File: config.mk
export PLATFORM = ihp-sg13g2
export DESIGN_NAME = uart_cfg_rx
export DESIGN_NICKNAME = d
export VERILOG_FILES = /design/src/rtl/uart_pkg.sv /design/src/rtl/uart_rx_byte.sv /design/src/rtl/uart_cfg_rx.sv
export SDC_FILE = /design/constraint.sdc
export NUM_CORES = 1
export LEC_CHECK = 0
export BUFFER_PORTS_ARGS = -buffer_cell sg13g2_buf_2
export CORE_MARGIN = 35
export CORE_UTILIZATION = 59
export DETAILED_ROUTE_END_ITERATION = 10
export GPL_TIMING_DRIVEN = 1
export PLACE_DENSITY_LB_ADDON = 0.2
export SLEW_MARGIN = 0
export SYNTH_ARGS = -nofsm -noshare
export SYNTH_HDL_FRONTEND = slang
export SYNTH_HIERARCHICAL = 1
export SYNTH_SLANG_ARGS = --single-unit
File: constraint.sdc
create_clock -name clk -period 1.61 [get_ports clk]
set_clock_uncertainty 0.1 [all_clocks]
set_input_delay 0.322 -clock clk [delete_from_list [all_inputs] [get_ports clk]]
set_output_delay 0.322 -clock clk [all_outputs]
set_load 0.005 [all_outputs]
File: src/rtl/uart_pkg.sv
// uart_pkg: shared types and helpers for the UART configuration receiver.
//   rx_state_t  - byte-level receive FSM states
//   pkt_state_t - packet parser states (addr, data, chk)
//   pkt_chk()   - packet checksum (addr XOR data), computed at CHK_W bits
//                 and truncated by the caller to its data width
package uart_pkg;

  typedef enum logic [2:0] {
    RX_IDLE,
    RX_START,
    RX_DATA,
    RX_STOP,
    RX_BREAK
  } rx_state_t;

  typedef enum logic [1:0] {
    P_ADDR,
    P_DATA,
    P_CHK
  } pkt_state_t;

  localparam int unsigned CHK_W = 16;

  function automatic logic [CHK_W-1:0] pkt_chk(input logic [CHK_W-1:0] addr,
                                               input logic [CHK_W-1:0] data);
    return addr ^ data;
  endfunction

endpackage

File: src/rtl/uart_rx_byte.sv
// uart_rx_byte: single-byte UART receiver (start, DATA_BITS data LSB-first, stop).
// Ports:
//   clk        - system clock
//   rst_n      - synchronous active-low reset
//   uart_data  - asynchronous serial line, idles high
//   byte_valid - one-cycle pulse, byte_data holds the received byte
//   byte_data  - last received byte
//   frame_err  - one-cycle pulse when the stop bit is sampled low
//   active     - byte FSM is not idle
module uart_rx_byte
  import uart_pkg::*;
#(
  parameter int unsigned CLKS_PER_BIT = 52,
  parameter int unsigned DATA_BITS    = 8
) (
  input  logic                 clk,
  input  logic                 rst_n,
  input  logic                 uart_data,
  output logic                 byte_valid,
  output logic [DATA_BITS-1:0] byte_data,
  output logic                 frame_err,
  output logic                 active
);

  localparam int unsigned CW = $clog2(CLKS_PER_BIT);
  localparam int unsigned IW = (DATA_BITS > 1) ? $clog2(DATA_BITS) : 1;
  localparam logic [CW-1:0] HALF_LD  = CW'(CLKS_PER_BIT / 2 - 1);
  localparam logic [CW-1:0] FULL_LD  = CW'(CLKS_PER_BIT - 1);
  localparam logic [IW-1:0] LAST_IDX = IW'(DATA_BITS - 1);

  logic                 sync1, sync2, line_d;
  logic [2:0]           primed;
  logic                 fall;
  rx_state_t            state;
  logic [CW-1:0]        bit_cnt;
  logic [IW-1:0]        data_idx;
  logic [DATA_BITS-1:0] shreg;

  // primed marks which pipeline stages hold real line samples rather than
  // reset values, so a line held low through reset cannot fake a falling edge.
  always_ff @(posedge clk) begin
    if (!rst_n) begin
      sync1  <= 1'b1;
      sync2  <= 1'b1;
      line_d <= 1'b1;
      primed <= '0;
    end else begin
      sync1  <= uart_data;
      sync2  <= sync1;
      line_d <= sync2;
      primed <= {primed[1:0], 1'b1};
    end
  end

  assign fall   = primed[2] & line_d & ~sync2;
  assign active = (state != RX_IDLE);

  always_ff @(posedge clk) begin
    if (!rst_n) begin
      state      <= RX_IDLE;
      bit_cnt    <= '0;
      data_idx   <= '0;
      shreg      <= '0;
      byte_valid <= 1'b0;
      byte_data  <= '0;
      frame_err  <= 1'b0;
    end else begin
      byte_valid <= 1'b0;
      frame_err  <= 1'b0;
      unique case (state)
        RX_IDLE: begin
          if (fall) begin
            state   <= RX_START;
            bit_cnt <= HALF_LD;
          end
        end
        RX_START: begin
          if (bit_cnt != '0) begin
            bit_cnt <= bit_cnt - CW'(1);
          end else if (sync2) begin
            state <= RX_IDLE;
          end else begin
            state    <= RX_DATA;
            bit_cnt  <= FULL_LD;
            data_idx <= '0;
          end
        end
        RX_DATA: begin
          if (bit_cnt != '0) begin
            bit_cnt <= bit_cnt - CW'(1);
          end else begin
            shreg   <= {sync2, shreg[DATA_BITS-1:1]};
            bit_cnt <= FULL_LD;
            if (data_idx == LAST_IDX) begin
              state <= RX_STOP;
            end else begin
              data_idx <= data_idx + IW'(1);
            end
          end
        end
        RX_STOP: begin
          if (bit_cnt != '0) begin
            bit_cnt <= bit_cnt - CW'(1);
          end else if (sync2) begin
            byte_valid <= 1'b1;
            byte_data  <= shreg;
            state      <= RX_IDLE;
          end else begin
            frame_err <= 1'b1;
            state     <= RX_BREAK;
          end
        end
        RX_BREAK: begin
          if (sync2) state <= RX_IDLE;
        end
        default: state <= RX_IDLE;
      endcase
    end
  end

endmodule

File: src/rtl/uart_cfg_rx.sv
// uart_cfg_rx: addressed UART configuration loader. Packets are three bytes
// (addr, data, chk = addr ^ data); a valid packet writes par[addr].
// Ports:
//   clk       - system clock
//   rst_n     - synchronous active-low reset
//   uart_data - asynchronous serial line, idles high
//   par       - PAR_NUM config registers of DATA_BITS each
//   par_upd   - one-cycle pulse when a par entry is written
//   par_idx   - index of the last written entry
//   frame_err - one-cycle pulse on a low stop bit
//   pkt_err   - one-cycle pulse on bad checksum, bad address or timeout
//   busy      - byte receiver active or packet in progress
module uart_cfg_rx
  import uart_pkg::*;
#(
  parameter int unsigned CLKS_PER_BIT = 52,
  parameter int unsigned DATA_BITS    = 8,
  parameter int unsigned PAR_NUM      = 5,
  parameter int unsigned PAR_RST      = 0,
  parameter int unsigned TIMEOUT_BITS = 20,
  localparam int unsigned IDX_W = (PAR_NUM > 1) ? $clog2(PAR_NUM) : 1
) (
  input  logic                              clk,
  input  logic                              rst_n,
  input  logic                              uart_data,
  output logic [PAR_NUM-1:0][DATA_BITS-1:0] par,
  output logic                              par_upd,
  output logic [IDX_W-1:0]                  par_idx,
  output logic                              frame_err,
  output logic                              pkt_err,
  output logic                              busy
);

  localparam int unsigned TMO = TIMEOUT_BITS * CLKS_PER_BIT;
  localparam int unsigned GW  = $clog2(TMO + 1);
  localparam logic [GW-1:0] TMO_CNT = GW'(TMO);

  logic                 byte_valid;
  logic [DATA_BITS-1:0] byte_data;
  logic                 rx_active;
  pkt_state_t           pstate;
  logic [DATA_BITS-1:0] addr_q, data_q;
  logic [GW-1:0]        gap_cnt;
  logic [CHK_W-1:0]     chk_exp;
  logic                 chk_ok, addr_ok;

  uart_rx_byte #(
    .CLKS_PER_BIT(CLKS_PER_BIT),
    .DATA_BITS   (DATA_BITS)
  ) u_rx (
    .clk       (clk),
    .rst_n     (rst_n),
    .uart_data (uart_data),
    .byte_valid(byte_valid),
    .byte_data (byte_data),
    .frame_err (frame_err),
    .active    (rx_active)
  );

  assign chk_exp = pkt_chk(CHK_W'(addr_q), CHK_W'(data_q));
  assign chk_ok  = (byte_data == chk_exp[DATA_BITS-1:0]);
  assign addr_ok = (32'(addr_q) < PAR_NUM);
  assign busy    = rx_active | (pstate != P_ADDR);

  always_ff @(posedge clk) begin
    if (!rst_n) begin
      pstate  <= P_ADDR;
      addr_q  <= '0;
      data_q  <= '0;
      gap_cnt <= '0;
      par     <= {PAR_NUM{DATA_BITS'(PAR_RST)}};
      par_upd <= 1'b0;
      par_idx <= '0;
      pkt_err <= 1'b0;
    end else begin
      par_upd <= 1'b0;
      pkt_err <= 1'b0;
      unique case (pstate)
        P_ADDR: begin
          gap_cnt <= '0;
          if (byte_valid) begin
            addr_q <= byte_data;
            pstate <= P_DATA;
          end
        end
        P_DATA, P_CHK: begin
          // byte_valid outranks the timeout terminal count in the same cycle.
          if (byte_valid) begin
            gap_cnt <= '0;
            if (pstate == P_DATA) begin
              data_q <= byte_data;
              pstate <= P_CHK;
            end else begin
              pstate <= P_ADDR;
              if (chk_ok && addr_ok) begin
                par[addr_q[IDX_W-1:0]] <= data_q;
                par_upd                <= 1'b1;
                par_idx                <= addr_q[IDX_W-1:0];
              end else begin
                pkt_err <= 1'b1;
              end
            end
          end else if (frame_err) begin
            pstate  <= P_ADDR;
            gap_cnt <= '0;
          end else if (gap_cnt == TMO_CNT) begin
            pkt_err <= 1'b1;
            pstate  <= P_ADDR;
            gap_cnt <= '0;
          end else begin
            gap_cnt <= gap_cnt + GW'(1);
          end
        end
        default: pstate <= P_ADDR;
      endcase
    end
  end

endmodule

==> impl_metrics.py, run 1 <==
metrics = {
    "yosys": {
        "ys_top_cells_by_count": "dfrbpq_1 (110), and2_1 (61), mux2_1 (49), nand2_1 (40), a21oi_1 (35)",
        "synth_top_area_cell": "dfrbpq_1",
        "synth_top_area_frac": 0.553,
        "avgSynthCellArea_um2": 18.7,
        "synth_simple_gate_area_share": 0.218,
        "ys_types": 33,
        "synth.area.mux_share": 0.0913,
        "synth_comb_area_leader": "simple AND/OR/NAND/NOR gates",
        "syn_inst": 520,
        "synth_warnings": 4,
        "ys_seq_area_frac": 0.553,
        "ys.flop_type": "dfrbpq_1",
        "synth_compound_area_frac": 0.0695,
        "netlist_area_um2": 9740,
        "synth_seq_cells": 110,
        "post_synth_xor_area_fraction": 0.0343,
        "synth_most_common_cell": "dfrbpq_1",
        "synthTopCellsByArea": "dfrbpq_1 (55%), mux2_1 (9.1%), and2_1 (5.7%), a21oi_1 (3.3%), nand2_1 (3.0%)",
    },
    "die": {
        "row_count": 33,
        "io_pins": 50,
        "fp.dieH_um": 198,
        "nWellTaps": 0,
        "initial_core_util": 0.609,
        "core-area_um2": 16000,
        "die-area_um2": 39400,
        "dieWidth_um": 198,
    },
    "sta": {
        "drv_fanout": 1,
        "slew_headroom": 0.854,
        "period_share": 0.963,
        "hold_viol": 0,
        "slew_violations": 0,
        "rsz0062_at_grt": "false",
        "hold_ws_ps": 48.3,
        "period_needed_ps": 1550,
        "worst_slew_pin_slew_ps": 367,
        "tns_ps": 0,
        "max_freq_mhz": 645,
        "setup_viol": 0,
    },
    "power_and_ir_drop": {
        "power_switching_w": 0.000713,
        "power.internal_w": 0.00447,
        "ir_drop_v": 0.00622,
        "power_frac_clock": 0.268,
        "p_per_area_nw_per_um2": 447,
        "p_leak_nw": 332,
        "seq_power_share": 0.714,
        "total_power_w": 0.00518,
        "switching_share": 0.138,
        "combPwrFrac": 0.019,
    },
    "worst_setup_path": {
        "cp-start-kind": "flip-flop",
        "crit_type": "reg -> reg",
        "worst_setup_path_end_kind": "flip-flop",
        "path_max_fanout": 5,
        "crit_required_ps": 1730,
        "arrival_ps": 1680,
    },
    "detailed_routing": {
        "vias_per_cell": 5.57,
        "routed_wl_mm": 16.8,
        "wire_per_inst_um": 23.2,
        "drc_errors": 0,
        "ant_nets": 0,
        "firstDrtPassIters": 4,
        "drt-initial-drc-count": 192,
        "num_vias": 4046,
    },
    "run_status": {
        "violations": "max-fanout violations",
        "status": "complete, but fails checks",
    },
    "finish": {
        "syn_to_final_growth_pct": 19.2,
        "multi_input_area_um2": 4050,
        "antenna_cells": 0,
        "drive_gt1_frac": 0.117,
        "fillerInstances": 732,
        "regArea_um2": 5390,
        "final_core_util": 0.726,
        "nets": 729,
    },
    "clock_tree": {
        "clk_pin_slew_ps": 40,
        "holdBufCountCts": 0,
        "insertion_delay_ps": 340,
        "clkSinkCount": 110,
        "cts_tree": "done",
        "cts.path.max_buffers": 2,
        "cts_htree_levels": 4,
        "cts_buffers": 17,
        "cts-root-buf": "buf_4",
    },
    "run": {
        "maxCapViolations": 0,
    },
    "hold_path": {
        "min_path_type": "in -> reg",
    },
    "placement": {
        "port_buffers": 49,
        "detailed_place_hpwl_mm": 13.1,
        "finalWeightedCongestion": 0.482,
    },
    "grt": {
        "grt_antenna_before_repair": 0,
        "grt_pass1_wl_mm": 26.6,
        "gr-total-overflow": 0,
        "gr-usage-all-layers": 0.0572,
        "grt_max_degree": 17,
        "grt_pass1_vias": 4187,
    },
}
[logic make-up (layout without fill, tap and decap cells)]
| kind of cell | after synthesis | in the layout |
|---|---|---|
| and+or+nand+nor | 227 | 227 |
| DFF | 110 | 110 |
| AOI/OAI and AO/OA | 70 | 70 |
| muxes | 49 | 49 |
| buffers and inverters | 39 | 137 |
| xor gates and xnor gates | 23 | 23 |
| other | 2 | 110 |
[timing repair]
item / CTS / global route
resized for setup: 1 / 5
setup buffers: 0 / 12
hold endpoints to repair: 0 / 0
pin swaps: 0 / 6
endpoints found under the setup margin: 1 / 41
[stage by stage]
step | cells | setup WS [ps] | area, um^2
after detailed placement | 695 | 50.1 | 11100
after floorplan | 628 | 194 | 10500
after CTS | 714 | 34.9 | 11500
final | 726 | 59.3 | 11600
after global placement | 695 | 102 | 11100
after global routing | 726 | 1.51 | 11600
[layout by cell type, fill, tap and decap left out, types with 3 or more instances in the layout]
cell type,Yosys,final
nand3b_1,4,4
mux2_1,49,49
nand2_1,40,40
nor2_1,27,26
nand4_1,6,6
nand3_1,16,16
xor2_1,3,3
nor4_1,7,5
nor2b_1,4,4
or4_1,3,3
nand2b_1,23,23
a22oi_1,6,6
a221oi_1,5,5
o21ai_1,23,23
inv_1,15,17
or3_1,9,9
or2_1,3,3
buf_8,2,17
dfrbpq_1,110,109
nor3_1,14,14
buf_1,16,47
nor4_2,6,8
and2_1,61,61
buf_2,4,52
tiehi,2,110
buf_4,2,4
a21oi_1,35,35
xnor2_1,20,20
[routing by layer]
| layer | vias to the layer above | track usage | wire length (um) |
|---|---|---|---|
| Metal1 | 2172 | - | - |
| Metal3 | 61 | 0.0912 | 7350 |
| Metal5 | - | 0 | 0 |
| Metal4 | 0 | 0 | 213 |
| Metal2 | 1813 | 0.143 | 9260 |
[worst max-delay path: stages (launching register included)]
cell and delay [ps]:
dfrbpq_1 230, nand3b_1 140, nand3b_1 170, nor4_2 270, nand4_1 210, buf_1 170, mux2_1 160
[state kept, by name, indices dropped and copies added (netlist names)]
signal           count
u_rx/data_idx        3
u_rx/byte_data       8
u_rx/sync2           1
u_rx/frame_err       1
par_idx              3
u_rx/line_d          1
pkt_err              1
u_rx/shreg           8
par                 40
addr_q               8
gap_cnt             11
pstate               2
par_upd              1
u_rx/byte_valid      1
u_rx/state           3
u_rx/sync1           1
u_rx/bit_cnt         6
u_rx/primed          3
data_q               8
[final cells by class]
class | count | area share
Tie cell | 110 | 0.0688
Clock inverter | 2 | 0.000938
Multi-Input combinational cell | 369 | 0.349
Clock buffer | 17 | 0.0338
Sequential cell | 110 | 0.465
Inverter | 15 | 0.00704
Timing Repair Buffer | 103 | 0.0759
[power groups by stage]
stage | Clock (W) | Combinational, W | Sequential, W
6_report | 0.00139 | 0.0000977 | 0.00370
5_1_grt | 0.00151 | 0.000112 | 0.00369
4_1_cts | 0.00142 | 0.0000912 | 0.00370
3_5_place_dp | 0 | 0.0000908 | 0.00374
3_3_place_gp | 0 | 0.0000893 | 0.00374
2_1_floorplan | 0 | 0.0000698 | 0.00374
[path summary, 6_finish.rpt]
| kind | endpoint | start | cells after the start | slack [ps] |
|---|---|---|---|---|
| worst max-delay path | par[27]$_SDFFE_PN0P_ | u_rx/byte_valid$_SDFF_PP0_ | 6 | 60 |
| worst max register to register | par[27]$_SDFFE_PN0P_ | u_rx/byte_valid$_SDFF_PP0_ | 6 | 60 |
| worst min register to register | u_rx/primed[2]$_SDFF_PN0_ | u_rx/primed[1]$_SDFF_PN0_ | 1 | 170 |
| worst min-delay path | u_rx/sync1$_SDFF_PN1_ | uart_data | 2 | 50 |
Note: power is estimated with default switching activity, not from simulation.
==> run 2: changes to the inputs <==
- SYNTH_HIERARCHICAL: 1 -> default
==> run 2 against run 1 <==
The run still ends with max-fanout violations unresolved. Cell area fell by 2.2%. Flip-flop and latch count unchanged. Via count fell by 0.94%. Non-clock buffer count fell by 14. Cell count down 2.8%. Critical endpoint is now busy. Highest routed layer unchanged.
==> impl_metrics.py, run 2 <==
metrics = {
    "clock_tree": {
        "holdBufCountCts": 0,
        "cts_tree": "done",
        "clk_pin_slew_ps": 40,
        "cts-root-buf": "buf_4",
        "postCtsSetupBuffers": 0,
        "cts_resized": 0,
        "clkSinkCount": 110,
        "cts_htree_levels": 4,
        "cts_buffers": 17,
        "cts.path.max_buffers": 2,
        "insertion_delay_ps": 340,
    },
    "yosys": {
        "syn_inst": 534,
        "synth_seq_cells": 110,
        "synthTopCellsByArea": "dfrbpq_1 (55%), mux2_1 (9.5%), and2_1 (6.2%), a21oi_1 (3.4%), nand2_1 (3.4%)",
        "avgSynthCellArea_um2": 18.3,
        "ys_types": 34,
        "synth_top_area_frac": 0.550,
        "synth_most_common_cell": "dfrbpq_1",
        "netlist_area_um2": 9790,
        "synth_warnings": 1,
        "synth_top_area_cell": "dfrbpq_1",
        "ys_seq_area_frac": 0.550,
        "ys_top_cells_by_count": "dfrbpq_1 (110), and2_1 (67), mux2_1 (51), nand2_1 (46), a21oi_1 (37)",
        "ys.flop_type": "dfrbpq_1",
    },
    "worst_setup_path": {
        "crit_required_ps": 1190,
        "arrival_ps": 1090,
        "worst_setup_path_end_kind": "primary output",
        "crit_type": "reg -> out",
        "cp-start-kind": "flip-flop",
        "path_max_fanout": 8,
    },
    "grt": {
        "gr-usage-all-layers": 0.0556,
        "gr-total-overflow": 0,
        "grt_pass1_vias": 4044,
        "grt_max_degree": 17,
        "use_metal2": 0.147,
        "grt_antenna_before_repair": 0,
        "grt_pass1_wl_mm": 25.6,
        "use_metal3": 0.0822,
        "grt_util_metal4": 0,
        "grt_busiest_layer": "Metal2",
    },
    "detailed_routing": {
        "routed_wl_mm": 16.2,
        "drt-initial-drc-count": 156,
        "ant_nets": 0,
        "firstDrtPassIters": 4,
        "num_vias": 4008,
        "vias_per_cell": 5.68,
        "drc_errors": 0,
        "wire_per_inst_um": 22.9,
    },
    "die": {
        "initial_core_util": 0.610,
        "nWellTaps": 0,
        "core-area_um2": 16000,
        "io_pins": 50,
        "die-area_um2": 39500,
        "row_count": 33,
        "dieWidth_um": 199,
        "fp.dieH_um": 199,
    },
    "run_status": {
        "status": "complete, but fails checks",
        "violations": "max-fanout violations",
    },
    "placement": {
        "port_buffers": 49,
        "detailed_place_hpwl_mm": 12.9,
        "finalWeightedCongestion": 0.523,
        "dpl.cell_count": 687,
    },
    "finish": {
        "largest-register": "par",
        "largest_reg_flops": 40,
        "final-instance-count-excl-fill": 706,
        "multi_input_area_um2": 3930,
        "fillerInstances": 767,
        "drive_gt1_frac": 0.112,
        "nets": 709,
        "syn_to_final_growth_pct": 15.8,
        "reg.largest.list": "par x40, gap_cnt x11",
        "final_cell_mix": "dfrbpq_1 (110), tiehi (110), and2_1 (67), buf_2 (54), mux2_1 (51)",
        "regArea_um2": 5390,
        "antenna_cells": 0,
    },
    "sta": {
        "worst_slew_pin_slew_ps": 278,
        "setup_viol": 0,
        "period_needed_ps": 1510,
        "max_freq_mhz": 663,
        "hold_ws_ps": 45.4,
        "rsz0062_at_grt": "false",
        "drv_fanout": 1,
        "hold_viol": 0,
        "tns_ps": 0,
        "period_share": 0.936,
        "slew_violations": 0,
        "slew_headroom": 0.889,
    },
    "power_and_ir_drop": {
        "total_power_w": 0.00517,
        "ir_drop_v": 0.00521,
        "p_leak_nw": 348,
        "p_per_area_nw_per_um2": 456,
    },
    "hold_path": {
        "min_path_type": "in -> reg",
    },
    "run": {
        "maxCapViolations": 0,
    },
}
## run 2: cell count changes after synthesis, moves of 9 or more
| cell | previous run | this run |
|---|---|---|
| xnor2_1 | 20 | 6 |
| nand4_1 | 6 | 18 |
| nand2b_1 | 23 | 12 |
| buf_1 | 16 | 33 |
| xor2_1 | 3 | 12 |
## run 2: final timing paths
check                                                    start                   endpoint  slack, ps  cells after the start
worst max-delay path                u_rx.state[0]$_SDFFE_PN0P_                       busy        100                      3
worst min-delay path                                 uart_data      u_rx.sync1$_SDFF_PN1_         50                      2
worst max register to register  u_rx.byte_data[3]$_SDFFE_PN0P_        par[9]$_SDFFE_PN0P_        120                      6
worst min register to register       u_rx.primed[1]$_SDFF_PN0_  u_rx.primed[2]$_SDFF_PN0_        160                      1
## run 2: logic make-up (layout without fill, tap and decap cells)
| family | after synthesis | in the layout | share of synthesized area |
|---|---|---|---|
| AND/OR/NAND/NOR | 226 | 226 | 0.212 |
| flip-flops | 110 | 110 | 0.550 |
| AO/OA/AOI/OAI | 72 | 72 | 0.0682 |
| buffers and inverters | 56 | 119 | 0.0474 |
| multiplexers | 51 | 51 | 0.0945 |
| XOR/XNOR | 18 | 18 | 0.0267 |
| other | 1 | 110 | 0.000741 |
## run 2: worst max-delay path, cell delays in order (launching register included)
cell and delay [ps]:
dfrbpq_1 240, nor2_1 250, nand2_1 140, buf_2 110
## run 2: report_power, final
group,switching (W),internal (W)
Combinational,0.0000773,0.0000233
Clock,0.000615,0.000754
Sequential,0.00000456,0.00369
## run 2: layout make-up
type / count / share of cell area
multi-input combinational: 367 / 0.347
sequential: 110 / 0.475
clock buffer: 17 / 0.0346
tie: 110 / 0.0704
clock inverter: 2 / 0.000960
inverter: 11 / 0.00528
timing repair buffer: 89 / 0.0670
## run 2: stage by stage
step / area, um^2 / setup slack [ps] / util
floorplan: 10600 / 246 / -
global placement: 10900 / 163 / 0.682
detailed placement: 10900 / 95.9 / 0.682
CTS: 11300 / 67.4 / 0.707
global route: 11300 / 3.68 / 0.707
finish: 11300 / 103 / 0.707
## run 2: per-layer routing
| layer | wire length (um) | up-vias |
|---|---|---|
| Metal1 | - | 2130 |
| Metal2 | 8920 | 1791 |
| Metal3 | 6810 | 87 |
| Metal4 | 440 | 0 |
| Metal5 | 0 | - |
==> run 3: changes to the inputs <==
==> constraint.sdc (replaced) <==
create_clock -name clk -period 1.6 [get_ports clk]
set_clock_uncertainty 0.1 [all_clocks]
set_input_delay 0.24 -clock clk [delete_from_list [all_inputs] [get_ports clk]]
set_output_delay 0.24 -clock clk [all_outputs]
set_load 0.005 [all_outputs]
==> run 3 against run 2 <==
The run still ends with max-fanout violations unresolved. Global-route usage is essentially flat. Register-to-register slack worse by 50 ps. Count of clock-buffer cells in the layout unchanged. Cell area hardly changed. Routed wire length is 2.0% higher. Largest cell class unchanged. Largest power group unchanged.
==> impl_metrics.py, run 3 (same netlist as run 2, synthesis figures left out) <==
metrics = {
    "placement": {
        "dp_slack_ps": 88.3,
        "detailed_place_hpwl_mm": 12.7,
        "port_buffers": 49,
        "finalWeightedCongestion": 0.517,
    },
    "die": {
        "initial_core_util": 0.610,
        "nWellTaps": 0,
        "fp.dieH_um": 199,
        "row_count": 33,
        "die-area_um2": 39500,
        "io_pins": 50,
        "dieWidth_um": 199,
        "core-area_um2": 16000,
    },
    "sta": {
        "slew_headroom": 0.892,
        "tns_ps": 0,
        "setup_viol": 0,
        "rsz0062_at_grt": "false",
        "slew_violations": 0,
        "worst_slack_ps": 67.4,
        "max_freq_mhz": 652,
        "hold_ws_ps": 160,
        "hold_viol": 0,
        "period_share": 0.958,
        "period_needed_ps": 1530,
        "drv_fanout": 1,
        "worst_slew_pin_slew_ps": 271,
    },
    "grt": {
        "grt_pass1_wl_mm": 25.7,
        "gr-total-overflow": 0,
        "grt_pass1_vias": 3917,
        "gr-usage-all-layers": 0.0557,
        "grt_max_degree": 17,
        "grt_antenna_before_repair": 0,
    },
    "detailed_routing": {
        "drc_errors": 0,
        "wire_per_inst_um": 23.4,
        "metal2_length_mm": 9.17,
        "routed_wl_mm": 16.5,
        "wl_metal4_um": 490,
        "ant_nets": 0,
        "firstDrtPassIters": 4,
        "num_vias": 3963,
        "wl_metal3_mm": 6.83,
        "drt-initial-drc-count": 152,
        "vias_per_cell": 5.62,
    },
    "worst_setup_path": {
        "cp-start-kind": "flip-flop",
        "r2r-end": "par[20]$_SDFFE_PN0P_",
        "ff2ff_setup_slack_ps": 70,
        "arrival_ps": 1650,
        "r2r-start": "addr_q[1]$_SDFFE_PN0P_",
        "crit_required_ps": 1710,
        "path_max_fanout": 8,
        "startpoint": "addr_q[1]$_SDFFE_PN0P_",
        "worst_setup_path_end_kind": "flip-flop",
        "crit_type": "reg -> reg",
        "cp-endpoint": "par[20]$_SDFFE_PN0P_",
        "worst_r2r_path_depth": 5,
    },
    "clock_tree": {
        "cts_buffers": 17,
        "clk_pin_slew_ps": 40,
        "cts-root-buf": "buf_4",
        "postCtsSetupBuffers": 0,
        "cts_htree_levels": 4,
        "cts_tree": "done",
        "cts.path.max_buffers": 2,
        "insertion_delay_ps": 340,
        "clkSinkCount": 110,
    },
    "finish": {
        "final_cell_mix": "dfrbpq_1 (110), tiehi (110), and2_1 (67), buf_2 (57), mux2_1 (51)",
        "final_core_util": 0.707,
        "drive_gt1_frac": 0.115,
        "fillerInstances": 729,
        "largest_reg_flops": 40,
        "antenna_cells": 0,
        "largest-register": "par",
        "reg.largest.list": "par x40, gap_cnt x11",
        "nets": 708,
        "syn_to_final_growth_pct": 15.8,
    },
    "hold_path": {
        "hp-start": "rst_n",
        "min_path_type": "in -> reg",
    },
    "run_status": {
        "violations": "max-fanout violations",
        "status": "complete, but fails checks",
    },
    "run": {
        "maxCapViolations": 0,
    },
    "power_and_ir_drop": {
        "ir_drop_v": 0.0134,
        "p_per_area_nw_per_um2": 459,
        "p_leak_nw": 356,
    },
}
-- run 3: worst min-delay path by stage --
stage	endpoint	depth (start not counted)	slack, ps
after floorplan	u_rx.primed[1]$_SDFF_PN0_	1	150
after global placement	u_rx.primed[2]$_SDFF_PN0_	1	150
after detailed placement	u_rx.primed[2]$_SDFF_PN0_	1	150
after CTS	u_rx.state[0]$_SDFFE_PN0P_	3	150
after global routing	u_rx.state[0]$_SDFFE_PN0P_	3	150
final	u_rx.state[0]$_SDFFE_PN0P_	3	160
-- run 3: area by class of cell --
class	instances	area (um^2)	share of cell area
Inverter	11	59.9	0.00528
Tie cell	110	798	0.0704
Clock buffer	17	392	0.0346
Multi-Input combinational cell	367	3930	0.347
Timing Repair Buffer	88	758	0.0669
Sequential cell	110	5390	0.475
Clock inverter	2	10.9	0.000960
-- run 3: metal layers --
layer | track usage | vias up | part of all wire
Metal1 | - | 2128 | -
Metal2 | 0.146 | 1735 | 0.56
Metal3 | 0.0830 | 100 | 0.41
Metal4 | 0 | 0 | 0.030
Metal5 | 0 | - | 0
-- run 3: what timing repair did --
| item | 4_1_cts | 5_1_grt |
|---|---|---|
| resized for setup | 0 | 0 |
| hold endpoints to repair | 1 | 0 |
| hold buffers | 1 | 0 |
| setup endpoints to repair | 0 | 0 |
-- run 3: metrics by stage --
| step | area [um^2] | instances | power, W |
|---|---|---|---|
| after global routing | 11300 | 705 | 0.00535 |
| final | 11300 | 705 | 0.00520 |
| after floorplan | 10600 | 643 | 0.00383 |
| after CTS | 11300 | 705 | 0.00523 |
| after global placement | 10900 | 685 | 0.00386 |
| after detailed placement | 10900 | 685 | 0.00386 |
-- run 3: power by group --
group          switching, W  total, W  internal [W]
combinational     0.0000779  0.000101     0.0000228
clock              0.000621   0.00138      0.000758
sequential       0.00000478   0.00372       0.00372
-- run 3: worst max-delay path, cell delays in order, from the launching register on --
cell and delay (ps):
dfrbpq_1 230, xor2_1 160, xnor2_1 120, and4_1 240, and4_1 340, mux2_1 220
